File: src/rtl/l2req_arbiter_rr_pkg.sv
// Shared L2 request definitions for the L1-to-L2 request path.
//   l2req_packet_t : one request beat towards the core L2 port (.valid = pending)
//   UNIT_*         : requester index assignment on the arbiter
package l2req_arbiter_rr_pkg;

    localparam int unsigned UNIT_ICACHE = 0;
    localparam int unsigned UNIT_DCACHE = 1;
    localparam int unsigned UNIT_STBUF  = 2;

    // Starvation counters are 8 bits wide and saturate here.
    localparam int unsigned STARVE_MAX = 255;

    typedef enum logic [1:0] {
        L2_CMD_READ,
        L2_CMD_WRITE,
        L2_CMD_PREFETCH,
        L2_CMD_FLUSH
    } l2req_cmd_e;

    typedef struct packed {
        logic        valid;
        l2req_cmd_e  cmd;
        logic [31:0] addr;
        logic [7:0]  tag;
    } l2req_packet_t;

endpackage

File: src/rtl/rr_arbiter.sv
// Round-robin arbiter with a rotating priority pointer.
//   clk, reset  : clock, asynchronous active-high reset (pointer -> 0)
//   req         : request vector
//   enable      : arbitration allowed this cycle; pointer only moves on a grant
//   grant       : one-hot grant (zero when disabled or no request)
//   grant_idx   : index of the granted requester
//   grant_valid : a grant was made
module rr_arbiter
    import l2req_arbiter_rr_pkg::*;
#(
    parameter int unsigned NUM_REQ = 3,
    localparam int unsigned IDX_W = $clog2(NUM_REQ)
) (
    input  logic               clk,
    input  logic               reset,
    input  logic [NUM_REQ-1:0] req,
    input  logic               enable,
    output logic [NUM_REQ-1:0] grant,
    output logic [IDX_W-1:0]   grant_idx,
    output logic               grant_valid
);

    logic [IDX_W-1:0] ptr_q;
    logic [IDX_W-1:0] ptr_d;
    logic [IDX_W:0]   sum;
    logic [IDX_W-1:0] idx;

    // Search starts at the pointer and wraps past NUM_REQ-1 back to 0.
    always_comb begin
        grant       = '0;
        grant_idx   = '0;
        grant_valid = 1'b0;
        sum         = '0;
        idx         = '0;
        if (enable) begin
            for (int off = 0; off < NUM_REQ; off++) begin
                sum = {1'b0, ptr_q} + (IDX_W + 1)'(off);
                if (sum >= (IDX_W + 1)'(NUM_REQ)) begin
                    sum = sum - (IDX_W + 1)'(NUM_REQ);
                end
                idx = sum[IDX_W-1:0];
                if (!grant_valid && req[idx]) begin
                    grant_valid = 1'b1;
                    grant_idx   = idx;
                    grant[idx]  = 1'b1;
                end
            end
        end
    end

    always_comb begin
        ptr_d = ptr_q;
        if (grant_valid) begin
            ptr_d = (grant_idx == IDX_W'(NUM_REQ - 1)) ? '0 : grant_idx + IDX_W'(1);
        end
    end

    always_ff @(posedge clk or posedge reset) begin
        if (reset) begin
            ptr_q <= '0;
        end else begin
            ptr_q <= ptr_d;
        end
    end

endmodule

File: src/rtl/l2req_arbiter_rr.sv
// Merges the per-core L1 request sources onto the single core L2 request port.
//   clk, reset           : clock, asynchronous active-high reset
//   req_packet[i]        : request from requester i, held until req_ready[i]
//   req_ready[i]         : one-cycle pulse, packet i is latched at the next edge
//   l2req_ready          : L2 takes l2req_packet this cycle when it is valid
//   l2req_packet         : registered request towards L2
//   grant_id             : requester that owns l2req_packet
//   pc_event_l2req_stall : output is valid but L2 is not accepting
module l2req_arbiter_rr
    import l2req_arbiter_rr_pkg::*;
#(
    parameter int unsigned NUM_REQ      = 3,
    parameter int unsigned FIXED_PRIO   = 0,
    parameter int unsigned STARVE_LIMIT = 15,
    localparam int unsigned IDX_W = $clog2(NUM_REQ)
) (
    input  logic                         clk,
    input  logic                         reset,
    input  l2req_packet_t [NUM_REQ-1:0]  req_packet,
    output logic [NUM_REQ-1:0]           req_ready,
    input  logic                         l2req_ready,
    output l2req_packet_t                l2req_packet,
    output logic [IDX_W-1:0]             grant_id,
    output logic                         pc_event_l2req_stall
);

    if (NUM_REQ < 2 || NUM_REQ > 8) begin : g_bad_num_req
        $error("NUM_REQ must be 2..8");
    end
    if (FIXED_PRIO > 1) begin : g_bad_fixed_prio
        $error("FIXED_PRIO must be 0 or 1");
    end
    if (STARVE_LIMIT < 1 || STARVE_LIMIT > STARVE_MAX) begin : g_bad_starve_limit
        $error("STARVE_LIMIT must be 1..255");
    end

    logic               slot_free;
    logic               arb_en;
    logic [NUM_REQ-1:0] req_valid;
    logic [NUM_REQ-1:0] gnt;
    logic [IDX_W-1:0]   gnt_idx;
    logic               gnt_valid;

    always_comb begin
        req_valid = '0;
        for (int i = 0; i < NUM_REQ; i++) begin
            req_valid[i] = req_packet[i].valid;
        end
    end

    // Drain and refill in the same cycle; nothing is granted while reset is held.
    assign slot_free = !l2req_packet.valid || l2req_ready;
    assign arb_en    = slot_free && !reset;

    if (FIXED_PRIO == 0) begin : g_rr
        rr_arbiter #(
            .NUM_REQ (NUM_REQ)
        ) u_rr_arbiter (
            .clk         (clk),
            .reset       (reset),
            .req         (req_valid),
            .enable      (arb_en),
            .grant       (gnt),
            .grant_idx   (gnt_idx),
            .grant_valid (gnt_valid)
        );
    end else begin : g_fixed
        logic [NUM_REQ-1:0][7:0] starve_q;
        logic [NUM_REQ-1:0]      starving;

        always_comb begin
            starving = '0;
            for (int i = 0; i < NUM_REQ; i++) begin
                starving[i] = req_valid[i] && (starve_q[i] >= 8'(STARVE_LIMIT));
            end
        end

        // Descending scans so the lowest matching index is the one left standing;
        // any starving requester overrides plain priority.
        always_comb begin
            gnt_idx   = '0;
            gnt_valid = 1'b0;
            if (arb_en) begin
                for (int i = NUM_REQ - 1; i >= 0; i--) begin
                    if (req_valid[i]) begin
                        gnt_idx   = IDX_W'(i);
                        gnt_valid = 1'b1;
                    end
                end
                if (|starving) begin
                    for (int i = NUM_REQ - 1; i >= 0; i--) begin
                        if (starving[i]) begin
                            gnt_idx = IDX_W'(i);
                        end
                    end
                end
            end
            gnt = gnt_valid ? (NUM_REQ'(1) << gnt_idx) : '0;
        end

        // A busy output slot is not a lost arbitration, so counters hold then.
        always_ff @(posedge clk or posedge reset) begin
            if (reset) begin
                starve_q <= '0;
            end else begin
                for (int i = 0; i < NUM_REQ; i++) begin
                    if (!req_valid[i]) begin
                        starve_q[i] <= '0;
                    end else if (slot_free) begin
                        if (gnt[i]) begin
                            starve_q[i] <= '0;
                        end else if (starve_q[i] != 8'(STARVE_MAX)) begin
                            starve_q[i] <= starve_q[i] + 8'd1;
                        end
                    end
                end
            end
        end
    end

    assign req_ready            = gnt;
    assign pc_event_l2req_stall = l2req_packet.valid && !l2req_ready;

    always_ff @(posedge clk or posedge reset) begin
        if (reset) begin
            l2req_packet <= '0;
            grant_id     <= '0;
        end else if (gnt_valid) begin
            l2req_packet <= req_packet[gnt_idx];
            grant_id     <= gnt_idx;
        end else if (l2req_ready) begin
            l2req_packet.valid <= 1'b0;
        end
    end

    a_ready_onehot: assert property (@(posedge clk) disable iff (reset) $onehot0(req_ready));
    a_stall_stable: assert property (@(posedge clk) disable iff (reset)
        (l2req_packet.valid && !l2req_ready) |=> $stable(l2req_packet));

endmodule

File: config.mk
export PLATFORM = asap7
export DESIGN_NAME = l2req_arbiter_rr
export DESIGN_NICKNAME = d
export VERILOG_FILES = /design/src/rtl/l2req_arbiter_rr_pkg.sv /design/src/rtl/rr_arbiter.sv /design/src/rtl/l2req_arbiter_rr.sv
export SDC_FILE = /design/constraint.sdc
export NUM_CORES = 1
export LEC_CHECK = 0
export BUFFER_PORTS_ARGS = -buffer_cell BUFx2_ASAP7_75t_R
export CORE_UTILIZATION = 25
export CORNER = BC
export CTS_CLUSTER_SIZE = 14
export DETAILED_ROUTE_END_ITERATION = 7
export GPL_TIMING_DRIVEN = 1
export HOLD_SLACK_MARGIN = 15.0
export PLACE_DENSITY = 0.65
export SLEW_MARGIN = 20
export SYNTH_ARGS = -nofsm -noshare
export SYNTH_HDL_FRONTEND = slang
export SYNTH_SLANG_ARGS = --single-unit
File: constraint.sdc
# times in ps, capacitances in fF
create_clock -name clk -period 280 [get_ports clk]
set_clock_uncertainty 20 [all_clocks]
set_input_delay 56 -clock clk [delete_from_list [all_inputs] [get_ports clk]]
set_output_delay 56 -clock clk [all_outputs]
set_load 10 [all_outputs]
==> flow_metrics.py, run 1 <==
metrics = {
    "status": {
        "status": "completed",
    },
    "clock_tree": {
        "clock_latency_ps": 43,
        "clock-root-buffer": "BUFx4",
        "cts.sink_count": 46,
        "numCtsBuffers": 5,
        "cts_tree": "built",
        "cts_setup_buffers": 0,
        "htree_levels": 2,
        "cts.repair.resized": 0,
        "ctsHoldBuffers": 53,
        "clock_path_buffers": 2,
        "clk_pin_slew_worst_paths_ps": 20,
    },
    "route": {
        "ant_nets": 0,
        "wire_per_inst_microns": 1.81,
        "num_vias": 3649,
        "routed_wl_microns": 1080,
        "vias_per_cell": 6.14,
        "drt_iter0_drc": 89,
        "drc": 0,
        "drt_pass1_iterations": 4,
    },
    "floorplan": {
        "die_area_sq_um": 189,
        "io_pins": 181,
        "die_h_microns": 13.7,
        "core-area_sq_um": 135,
        "rows": 43,
        "die_width_microns": 13.7,
        "initial_core_util_pct": 25.4,
    },
    "synth": {
        "ys_ff_latch": 46,
        "ys_types": 22,
        "yosysTopAreaCell": "DFFASRHQNx1",
        "syn_area_per_cell_sq_um": 0.157,
        "seq_area_frac_synth_pct": 50.6,
        "synthCells": 220,
        "yosys_warnings": 1,
        "synth_top_area_share_pct": 50.6,
        "synthAdderAreaFrac_pct": 0,
        "synth-compound-area-share_pct": 35.8,
        "ys_top_cells_by_area": "DFFASRHQNx1 51%, AO222x2 21%, AO21x1 11%, INVx1 6.0%, BUFx2 2.5%",
        "synth_comb_area_leader": "compound AO/OA/AOI/OAI gates",
        "synthSimpleGateAreaFrac_pct": 2.96,
        "synth_area_sq_um": 34.5,
        "synth-xor-area-share_pct": 0,
    },
    "sta": {
        "hold_viol": 0,
        "finalWorstSetupSlack_ps": 11.4,
        "setup_viol": 0,
        "period_share_pct": 95.9,
        "maxSlewViolCount": 0,
        "worst_slew_pin_slew_ps": 106,
        "setup_tns_ps": 0,
        "rsz0062_at_grt": "no",
        "timing.fmax_mhz": 3720,
        "slew_headroom_pct": 66.9,
        "period_minus_slack_ps": 269,
        "hold_ws_ps": 16.1,
    },
    "job": {
        "max-cap-violations": 0,
    },
    "place": {
        "postPlaceCellArea_sq_um": 51.2,
        "dp_hpwl_microns": 813,
        "place_congestion": 0.565,
        "pre_cts_ws_ps": 36.8,
        "port_buffers": 180,
        "dp_cells": 520,
    },
    "layout": {
        "num-fill-cells": 661,
        "final_nets": 640,
        "utilization_pct": 42.0,
        "final_common_cell": "BUFx2",
        "design_area_sq_um": 56.9,
        "diodes": 0,
        "final_cells": 594,
        "drive_gt1_share_pct": 61.8,
        "mostFrequentLayoutCells": "247 x BUFx2, 47 x INVx1, 46 x DFFASRHQNx1, 46 x TIEHIx1, 43 x AO21x1",
        "area_growth_pct": 65.1,
    },
    "global_route": {
        "grt_pass1_wl_microns": 1670,
        "grt.total_usage_pct": 6.79,
        "overflow": 0,
        "grt_pass1_vias": 3676,
        "grt_max_degree": 47,
    },
    "power": {
        "powerDensity_mw_per_mm2": 18800,
        "vdd_ir_drop_max_mv": 4.56,
        "power_mw": 1.07,
        "p_leak_nw": 25.4,
    },
    "min_path": {
        "min_path_type": "in2reg",
    },
    "critical_path": {
        "cp-start-kind": "register",
        "end_kind": "primary output",
        "crit_arrival_ps": 193,
        "cp_max_fo": 4,
        "worstSetupPathType": "reg2out",
        "required_ps": 204,
    },
}
flip-flops by register name, indices dropped and copies added (netlist names):
name and count:
grant_id 1, g_rr.u_rr_arbiter.ptr_q 2, l2req_packet 43
critical path, stage by stage (launching register included):
cell and delay [ps]:
DFFASRHQNx1 51, NOR2x2 15, OR2x2 21, NOR2x1 12, AND3x1 21, BUFx2 27
cell usage after synthesis (all sizes together):
master,number
AND2,1
AND3,3
AO21,48
AO222,42
AOI211,1
AOI22,1
BUF,19
DFFASRHQN,46
INV,48
NAND2,2
NOR2,3
OA211,1
OAI21,1
OAI22,1
OR2,1
OR3,1
TIEHI,1
per-layer routing:
layer	global-route usage, %	part of all wire [%]	wire length [microns]
M7	0	0	0
M6	0	0	0
M5	4.56	11	115
M4	2.81	10	113
M3	12.9	45	483
M2	13.3	34	365
area by class of cell:
class                   count  area, sq um  area share (%)
repair buffers            255         18.7            32.9
clock inverters             1       0.0729           0.128
multi-input cells         106         13.3            23.5
well taps                  86         2.51            4.41
clock buffers               6        0.685            1.20
flip-flops and latches     46         17.4            30.7
inverters                  48         2.11            3.72
tie cells                  46         2.01            3.54
path summary, 6_finish.rpt:
| path | startpoint | endpoint | slack, ps | depth (start not counted) |
|---|---|---|---|---|
| max in group asynchronous | reset | l2req_packet[27]$_DFFE_PP0P_ | 184 | 3 |
| max reg2reg | l2req_packet[42]$_DFFE_PP0P_ | l2req_packet[15]$_DFFE_PP0P_ | 50 | 6 |
| min | req_packet[42] | grant_id[1]$_DFFE_PP0P_ | 16 | 3 |
| min in group asynchronous | reset | g_rr.u_rr_arbiter.ptr_q[0]$_DFFE_PP0P_ | 27 | 3 |
| max | l2req_packet[42]$_DFFE_PP0P_ | req_ready[0] | 11 | 5 |
| min reg2reg | grant_id[1]$_DFFE_PP0P_ | grant_id[1]$_DFFE_PP0P_ | 19 | 1 |
cells by family after synthesis:
| group | Yosys count |
|---|---|
| buf+inv | 67 |
| flops | 46 |
| other cells | 1 |
| simple gates | 11 |
| compound gates | 95 |
power by group:
group / switching [mW] / internal (mW) / total, mW / leakage, nW
combinational: 0.373 / 0.235 / 0.608 / 19.5
sequential: 0.0224 / 0.299 / 0.321 / 5.26
clock: 0.0775 / 0.0610 / 0.138 / 0.582
total: 0.473 / 0.594 / 1.07 / 25.4
Note: power is estimated with default switching activity, not from simulation.
==> run 2: changes to the inputs <==
--- a/config.mk
+++ b/config.mk
@@ -13,6 +13,7 @@
 export GPL_TIMING_DRIVEN = 1
 export HOLD_SLACK_MARGIN = 15.0
 export PLACE_DENSITY = 0.65
+export RECOVER_POWER = 25
 export SLEW_MARGIN = 20
 export SYNTH_ARGS = -nofsm -noshare
 export SYNTH_HDL_FRONTEND = slang
==> run 2 against run 1 <==
Die area unchanged. Global-route usage unchanged. Final cell count is the same. Critical endpoint unchanged. Largest power group unchanged.
==> flow_metrics.py, run 2 (same netlist as run 1, synthesis figures left out) <==
metrics = {
    "critical_path": {
        "cp_max_fo": 4,
        "crit_slowest_cell": "DFFASRHQNx1",
        "worst_r2r_startpoint": "l2req_packet[42]$_DFFE_PP0P_",
        "required_ps": 204,
        "worstSetupPathType": "reg2out",
        "crit_arrival_ps": 193,
        "end_kind": "primary output",
        "crit_path_max_incr_delay_ps": 51,
        "cp_top_family": "simple AND/OR/NAND/NOR gates",
        "cp-start-kind": "register",
        "r2r-end": "l2req_packet[15]$_DFFE_PP0P_",
        "cp.depth": 5,
        "cp_num_buf_inv": 1,
        "reg2reg_depth": 6,
        "reg2reg_slack_ps": 50,
        "cp_cell_sequence": "NOR2x2 > OR2x2 > NOR2x1 > AND3x1 > BUFx2",
    },
    "place": {
        "place_congestion": 0.565,
        "port_buffers": 180,
        "dp_hpwl_microns": 813,
    },
    "floorplan": {
        "core-area_sq_um": 135,
        "initial_core_util_pct": 25.4,
        "die_area_sq_um": 189,
        "rows": 43,
        "die_width_microns": 13.7,
        "die_h_microns": 13.7,
        "io_pins": 181,
    },
    "clock_tree": {
        "clock_path_buffers": 2,
        "clock_latency_ps": 43,
        "cts_setup_buffers": 0,
        "cts.repair.resized": 0,
        "ctsHoldBuffers": 53,
        "cts_tree": "built",
        "htree_levels": 2,
        "clk_pin_slew_worst_paths_ps": 20,
        "cts.sink_count": 46,
        "clock-root-buffer": "BUFx4",
        "numCtsBuffers": 5,
    },
    "sta": {
        "setup_viol": 0,
        "period_minus_slack_ps": 269,
        "period_share_pct": 95.9,
        "maxSlewViolCount": 0,
        "setup_tns_ps": 0,
        "rsz0062_at_grt": "no",
        "timing.fmax_mhz": 3720,
        "worst_slew_pin_slew_ps": 150,
        "hold_viol": 0,
        "slew_headroom_pct": 53.2,
    },
    "power": {
        "powerDensity_mw_per_mm2": 18800,
        "vdd_ir_drop_max_mv": 4.56,
        "power_mw": 1.07,
        "p_leak_nw": 25.3,
    },
    "layout": {
        "num-fill-cells": 662,
        "reg_top3": "l2req_packet x43, g_rr.u_rr_arbiter.ptr_q x2, grant_id x1",
        "mostFrequentLayoutCells": "248 x BUFx2, 47 x INVx1, 46 x DFFASRHQNx1, 46 x TIEHIx1, 43 x AO21x1",
        "diodes": 0,
        "drive_gt1_share_pct": 61.8,
        "largest_register_ffs": 43,
        "final_nets": 640,
        "area_growth_pct": 65.0,
        "final_common_cell": "BUFx2",
        "regMostFlops": "l2req_packet",
    },
    "global_route": {
        "grt_max_degree": 47,
        "overflow": 0,
        "grt_pass1_vias": 3676,
        "grt_pass1_wl_microns": 1670,
        "grt.total_usage_pct": 6.79,
    },
    "route": {
        "drt_iter0_drc": 89,
        "drc": 0,
        "drt_pass1_iterations": 4,
        "num_vias": 3649,
        "vias_per_cell": 6.14,
        "ant_nets": 0,
        "routed_wl_microns": 1080,
        "wire_per_inst_microns": 1.81,
    },
    "job": {
        "max-cap-violations": 0,
    },
    "min_path": {
        "min_path_type": "in2reg",
        "hold_end": "grant_id[1]$_DFFE_PP0P_",
        "hold_depth": 3,
        "min-delay-start": "req_packet[42]",
    },
    "status": {
        "status": "completed",
    },
}
## run 2: power breakdown
group	switching (mW)	internal, mW
registers	0.0224	0.299
clock network	0.0775	0.0610
logic	0.373	0.234
total	0.473	0.594
## run 2: worst register-to-register path, stage by stage (launching register included)
cell and delay (ps):
DFFASRHQNx1 51, NOR2x2 15, OR2x2 22, NOR2x1 12
AND3x1 21, BUFx3 40, AO21x2 36
## run 2: cell type report
cell class	instances	area, sq um	area share, %
multi-input cells	106	13.3	23.5
flip-flops and latches	46	17.4	30.7
clock buffers	6	0.685	1.21
clock inverters	1	0.0729	0.128
well taps	86	2.51	4.41
inverters	48	2.11	3.72
tie cells	46	2.01	3.54
repair buffers	255	18.7	32.9
## run 2: metal layers
metal / part of all wire, % / GRT usage, % / up-vias / wire, microns
M5: 11 / 4.56 / 2 / 115
M7: 0 / 0 / - / 0
M1: - / - / 1349 / -
M3: 45 / 12.9 / 304 / 483
M2: 34 / 13.3 / 1879 / 365
M4: 10 / 2.81 / 115 / 113
M6: 0 / 0 / 0 / 0
## run 2: worst max-delay path by stage
stage | from | endpoint | slack [ps]
finish | l2req_packet[42]$_DFFE_PP0P_ | req_ready[0] | 11
global route | g_rr.u_rr_arbiter.ptr_q[1]$_DFFE_PP0P_ | req_ready[0] | 3
CTS | l2req_packet[42]$_DFFE_PP0P_ | req_ready[0] | 10
detailed placement | l2req_ready | l2req_packet[38]$_DFFE_PP0P_ | 37
global placement | l2req_ready | l2req_packet[38]$_DFFE_PP0P_ | 37
floorplan | l2req_ready | req_ready[0] | 21
## run 2: through the flow
step	hold slack [ps]	area, sq um	instances	utilization, %	worst slack (ps)
5_1_grt	15.1	56.9	594	42.0	3.47
3_3_place_gp	18.8	51.2	520	37.8	36.7
2_1_floorplan	17.3	36.4	265	-	20.8
3_5_place_dp	18.6	51.2	520	37.8	36.8
6_report	16.1	56.9	594	42.0	11.4
4_1_cts	15.2	55.9	580	41.2	10.4
==> run 3: changes to the inputs <==
--- a/config.mk
+++ b/config.mk
@@ -8,6 +8,7 @@
 export BUFFER_PORTS_ARGS = -buffer_cell BUFx2_ASAP7_75t_R
 export CORE_UTILIZATION = 25
 export CORNER = BC
+export CTS_BUF_LIST = BUFx8_ASAP7_75t_R
 export CTS_CLUSTER_SIZE = 14
 export DETAILED_ROUTE_END_ITERATION = 7
 export GPL_TIMING_DRIVEN = 1
==> run 3 against run 2 <==
Count of clock-buffer cells in the layout unchanged. Via count down 3.3%. Core utilization down 1.1 points. Final cell count down 4.2%. Hold slack better by 1.9 ps. Flip-flop and latch count unchanged. Sequential power about the same. Worst setup slack better by 7.6 ps. Fmax up 2.9%. Critical path type unchanged. Largest power group unchanged.
==> flow_metrics.py, run 3 (same netlist as run 1, synthesis figures left out) <==
metrics = {
    "global_route": {
        "grt_max_degree": 47,
        "grt_pass1_wl_microns": 1670,
        "overflow": 0,
        "grt_pass1_vias": 3635,
        "grt.total_usage_pct": 6.78,
    },
    "clock_tree": {
        "clock_path_buffers": 2,
        "ctsHoldBuffers": 42,
        "numCtsBuffers": 5,
        "cts.repair.resized": 0,
        "htree_levels": 2,
        "cts.sink_count": 46,
        "cts_tree": "built",
        "clock-root-buffer": "BUFx8",
        "cts_setup_buffers": 0,
        "clk_pin_slew_worst_paths_ps": 14,
        "clock_latency_ps": 37,
    },
    "layout": {
        "final_common_cell": "BUFx2",
        "mostFrequentLayoutCells": "223 x BUFx2, 47 x INVx1, 46 x DFFASRHQNx1, 46 x TIEHIx1, 43 x AO21x1",
        "final_nets": 615,
        "drive_gt1_share_pct": 59.8,
        "reg_top3": "l2req_packet x43, g_rr.u_rr_arbiter.ptr_q x2, grant_id x1",
        "num-fill-cells": 678,
        "regMostFlops": "l2req_packet",
        "area_growth_pct": 60.8,
        "largest_register_ffs": 43,
        "diodes": 0,
    },
    "floorplan": {
        "rows": 43,
        "die_width_microns": 13.7,
        "io_pins": 181,
        "die_area_sq_um": 189,
        "core-area_sq_um": 135,
        "die_h_microns": 13.7,
        "initial_core_util_pct": 25.4,
    },
    "place": {
        "dp_hpwl_microns": 813,
        "port_buffers": 180,
        "place_congestion": 0.565,
    },
    "sta": {
        "worst_slew_pin_slew_ps": 148,
        "maxSlewViolCount": 0,
        "timing.fmax_mhz": 3830,
        "rsz0062_at_grt": "no",
        "slew_headroom_pct": 53.8,
        "hold_viol": 0,
        "setup_tns_ps": 0,
        "setup_viol": 0,
        "period_share_pct": 93.2,
        "period_minus_slack_ps": 261,
    },
    "critical_path": {
        "reg2reg_depth": 6,
        "cp_top_family": "simple AND/OR/NAND/NOR gates",
        "cp_num_buf_inv": 1,
        "worstSetupPathType": "reg2out",
        "required_ps": 204,
        "cp_cell_sequence": "NOR2x2 > OR2x2 > NOR2x1 > AND3x1 > BUFx2",
        "cp-start-kind": "register",
        "crit_arrival_ps": 185,
        "crit_path_max_incr_delay_ps": 49,
        "end_kind": "primary output",
        "crit_slowest_cell": "DFFASRHQNx1",
        "cp.depth": 5,
        "cp_max_fo": 4,
    },
    "route": {
        "drt_pass1_iterations": 3,
        "m3_length_microns": 473,
        "drt_iter0_drc": 83,
        "wl_m2_microns": 365,
        "num_vias": 3527,
        "routed_wl_microns": 1060,
        "wl_m4_microns": 111,
        "ant_nets": 0,
        "wire_per_inst_microns": 1.86,
        "drc": 0,
        "vias_per_cell": 6.20,
    },
    "power": {
        "power_mw": 1.10,
        "powerDensity_mw_per_mm2": 19900,
        "vdd_ir_drop_max_mv": 4.61,
        "p_leak_nw": 24.6,
    },
    "status": {
        "status": "completed",
    },
    "min_path": {
        "hold_depth": 3,
        "min_path_type": "in2reg",
    },
    "job": {
        "max-cap-violations": 0,
    },
}
[run 3: final timing paths]
| kind | start | endpoint | slack, ps |
|---|---|---|---|
| max reg2reg | l2req_packet[42]$_DFFE_PP0P_ | l2req_packet[15]$_DFFE_PP0P_ | 52 |
| max in group asynchronous | reset | l2req_packet[27]$_DFFE_PP0P_ | 160 |
| min reg2reg | grant_id[1]$_DFFE_PP0P_ | grant_id[1]$_DFFE_PP0P_ | 19 |
| max | l2req_packet[42]$_DFFE_PP0P_ | req_ready[0] | 19 |
| min in group asynchronous | reset | g_rr.u_rr_arbiter.ptr_q[0]$_DFFE_PP0P_ | 49 |
| min | l2req_ready | l2req_packet[42]$_DFFE_PP0P_ | 18 |
[run 3: layout make-up]
cell class	count	area (sq um)	area share, %
sequential	46	17.4	31.5
timing repair buffer	230	16.9	30.4
multi-input combinational	106	13.3	24.1
tap	86	2.51	4.53
inverter	48	2.11	3.82
tie	46	2.01	3.63
clock buffer	6	1.05	1.89
clock inverter	1	0.0729	0.132
[run 3: through the flow]
step / util, % / std cells / setup slack, ps / hold slack, ps / area, sq um
2_1_floorplan: - / 265 / 20.8 / 17.3 / 36.4
5_1_grt: 40.9 / 569 / 10.9 / 18.5 / 55.4
6_report: 40.9 / 569 / 18.9 / 18.0 / 55.4
3_5_place_dp: 37.8 / 520 / 36.8 / 18.6 / 51.2
3_3_place_gp: 37.8 / 520 / 36.7 / 18.8 / 51.2
4_1_cts: 40.9 / 569 / 18.2 / 18.5 / 55.4
[run 3: metal layers]
| metal | share of wire, % | up-vias | global-route usage [%] |
|---|---|---|---|
| M3 | 45 | 285 | 12.8 |
| M2 | 34 | 1830 | 13.4 |
| M5 | 10 | 2 | 4.50 |
| M1 | - | 1299 | - |
| M6 | 0 | 0 | 0 |
| M7 | 0 | - | 0 |
| M4 | 10 | 111 | 2.85 |
[run 3: worst register-to-register path: stages (launching register included)]
cell and delay (ps):
DFFASRHQNx1 49, NOR2x2 15, OR2x2 22, NOR2x1 12, AND3x1 21, BUFx3 40
AO21x2 35
[run 3: power breakdown]
group / internal (mW) / switching [mW] / total (mW)
sequential: 0.300 / 0.0225 / 0.323
clock: 0.0989 / 0.0804 / 0.179
combinational: 0.229 / 0.370 / 0.599
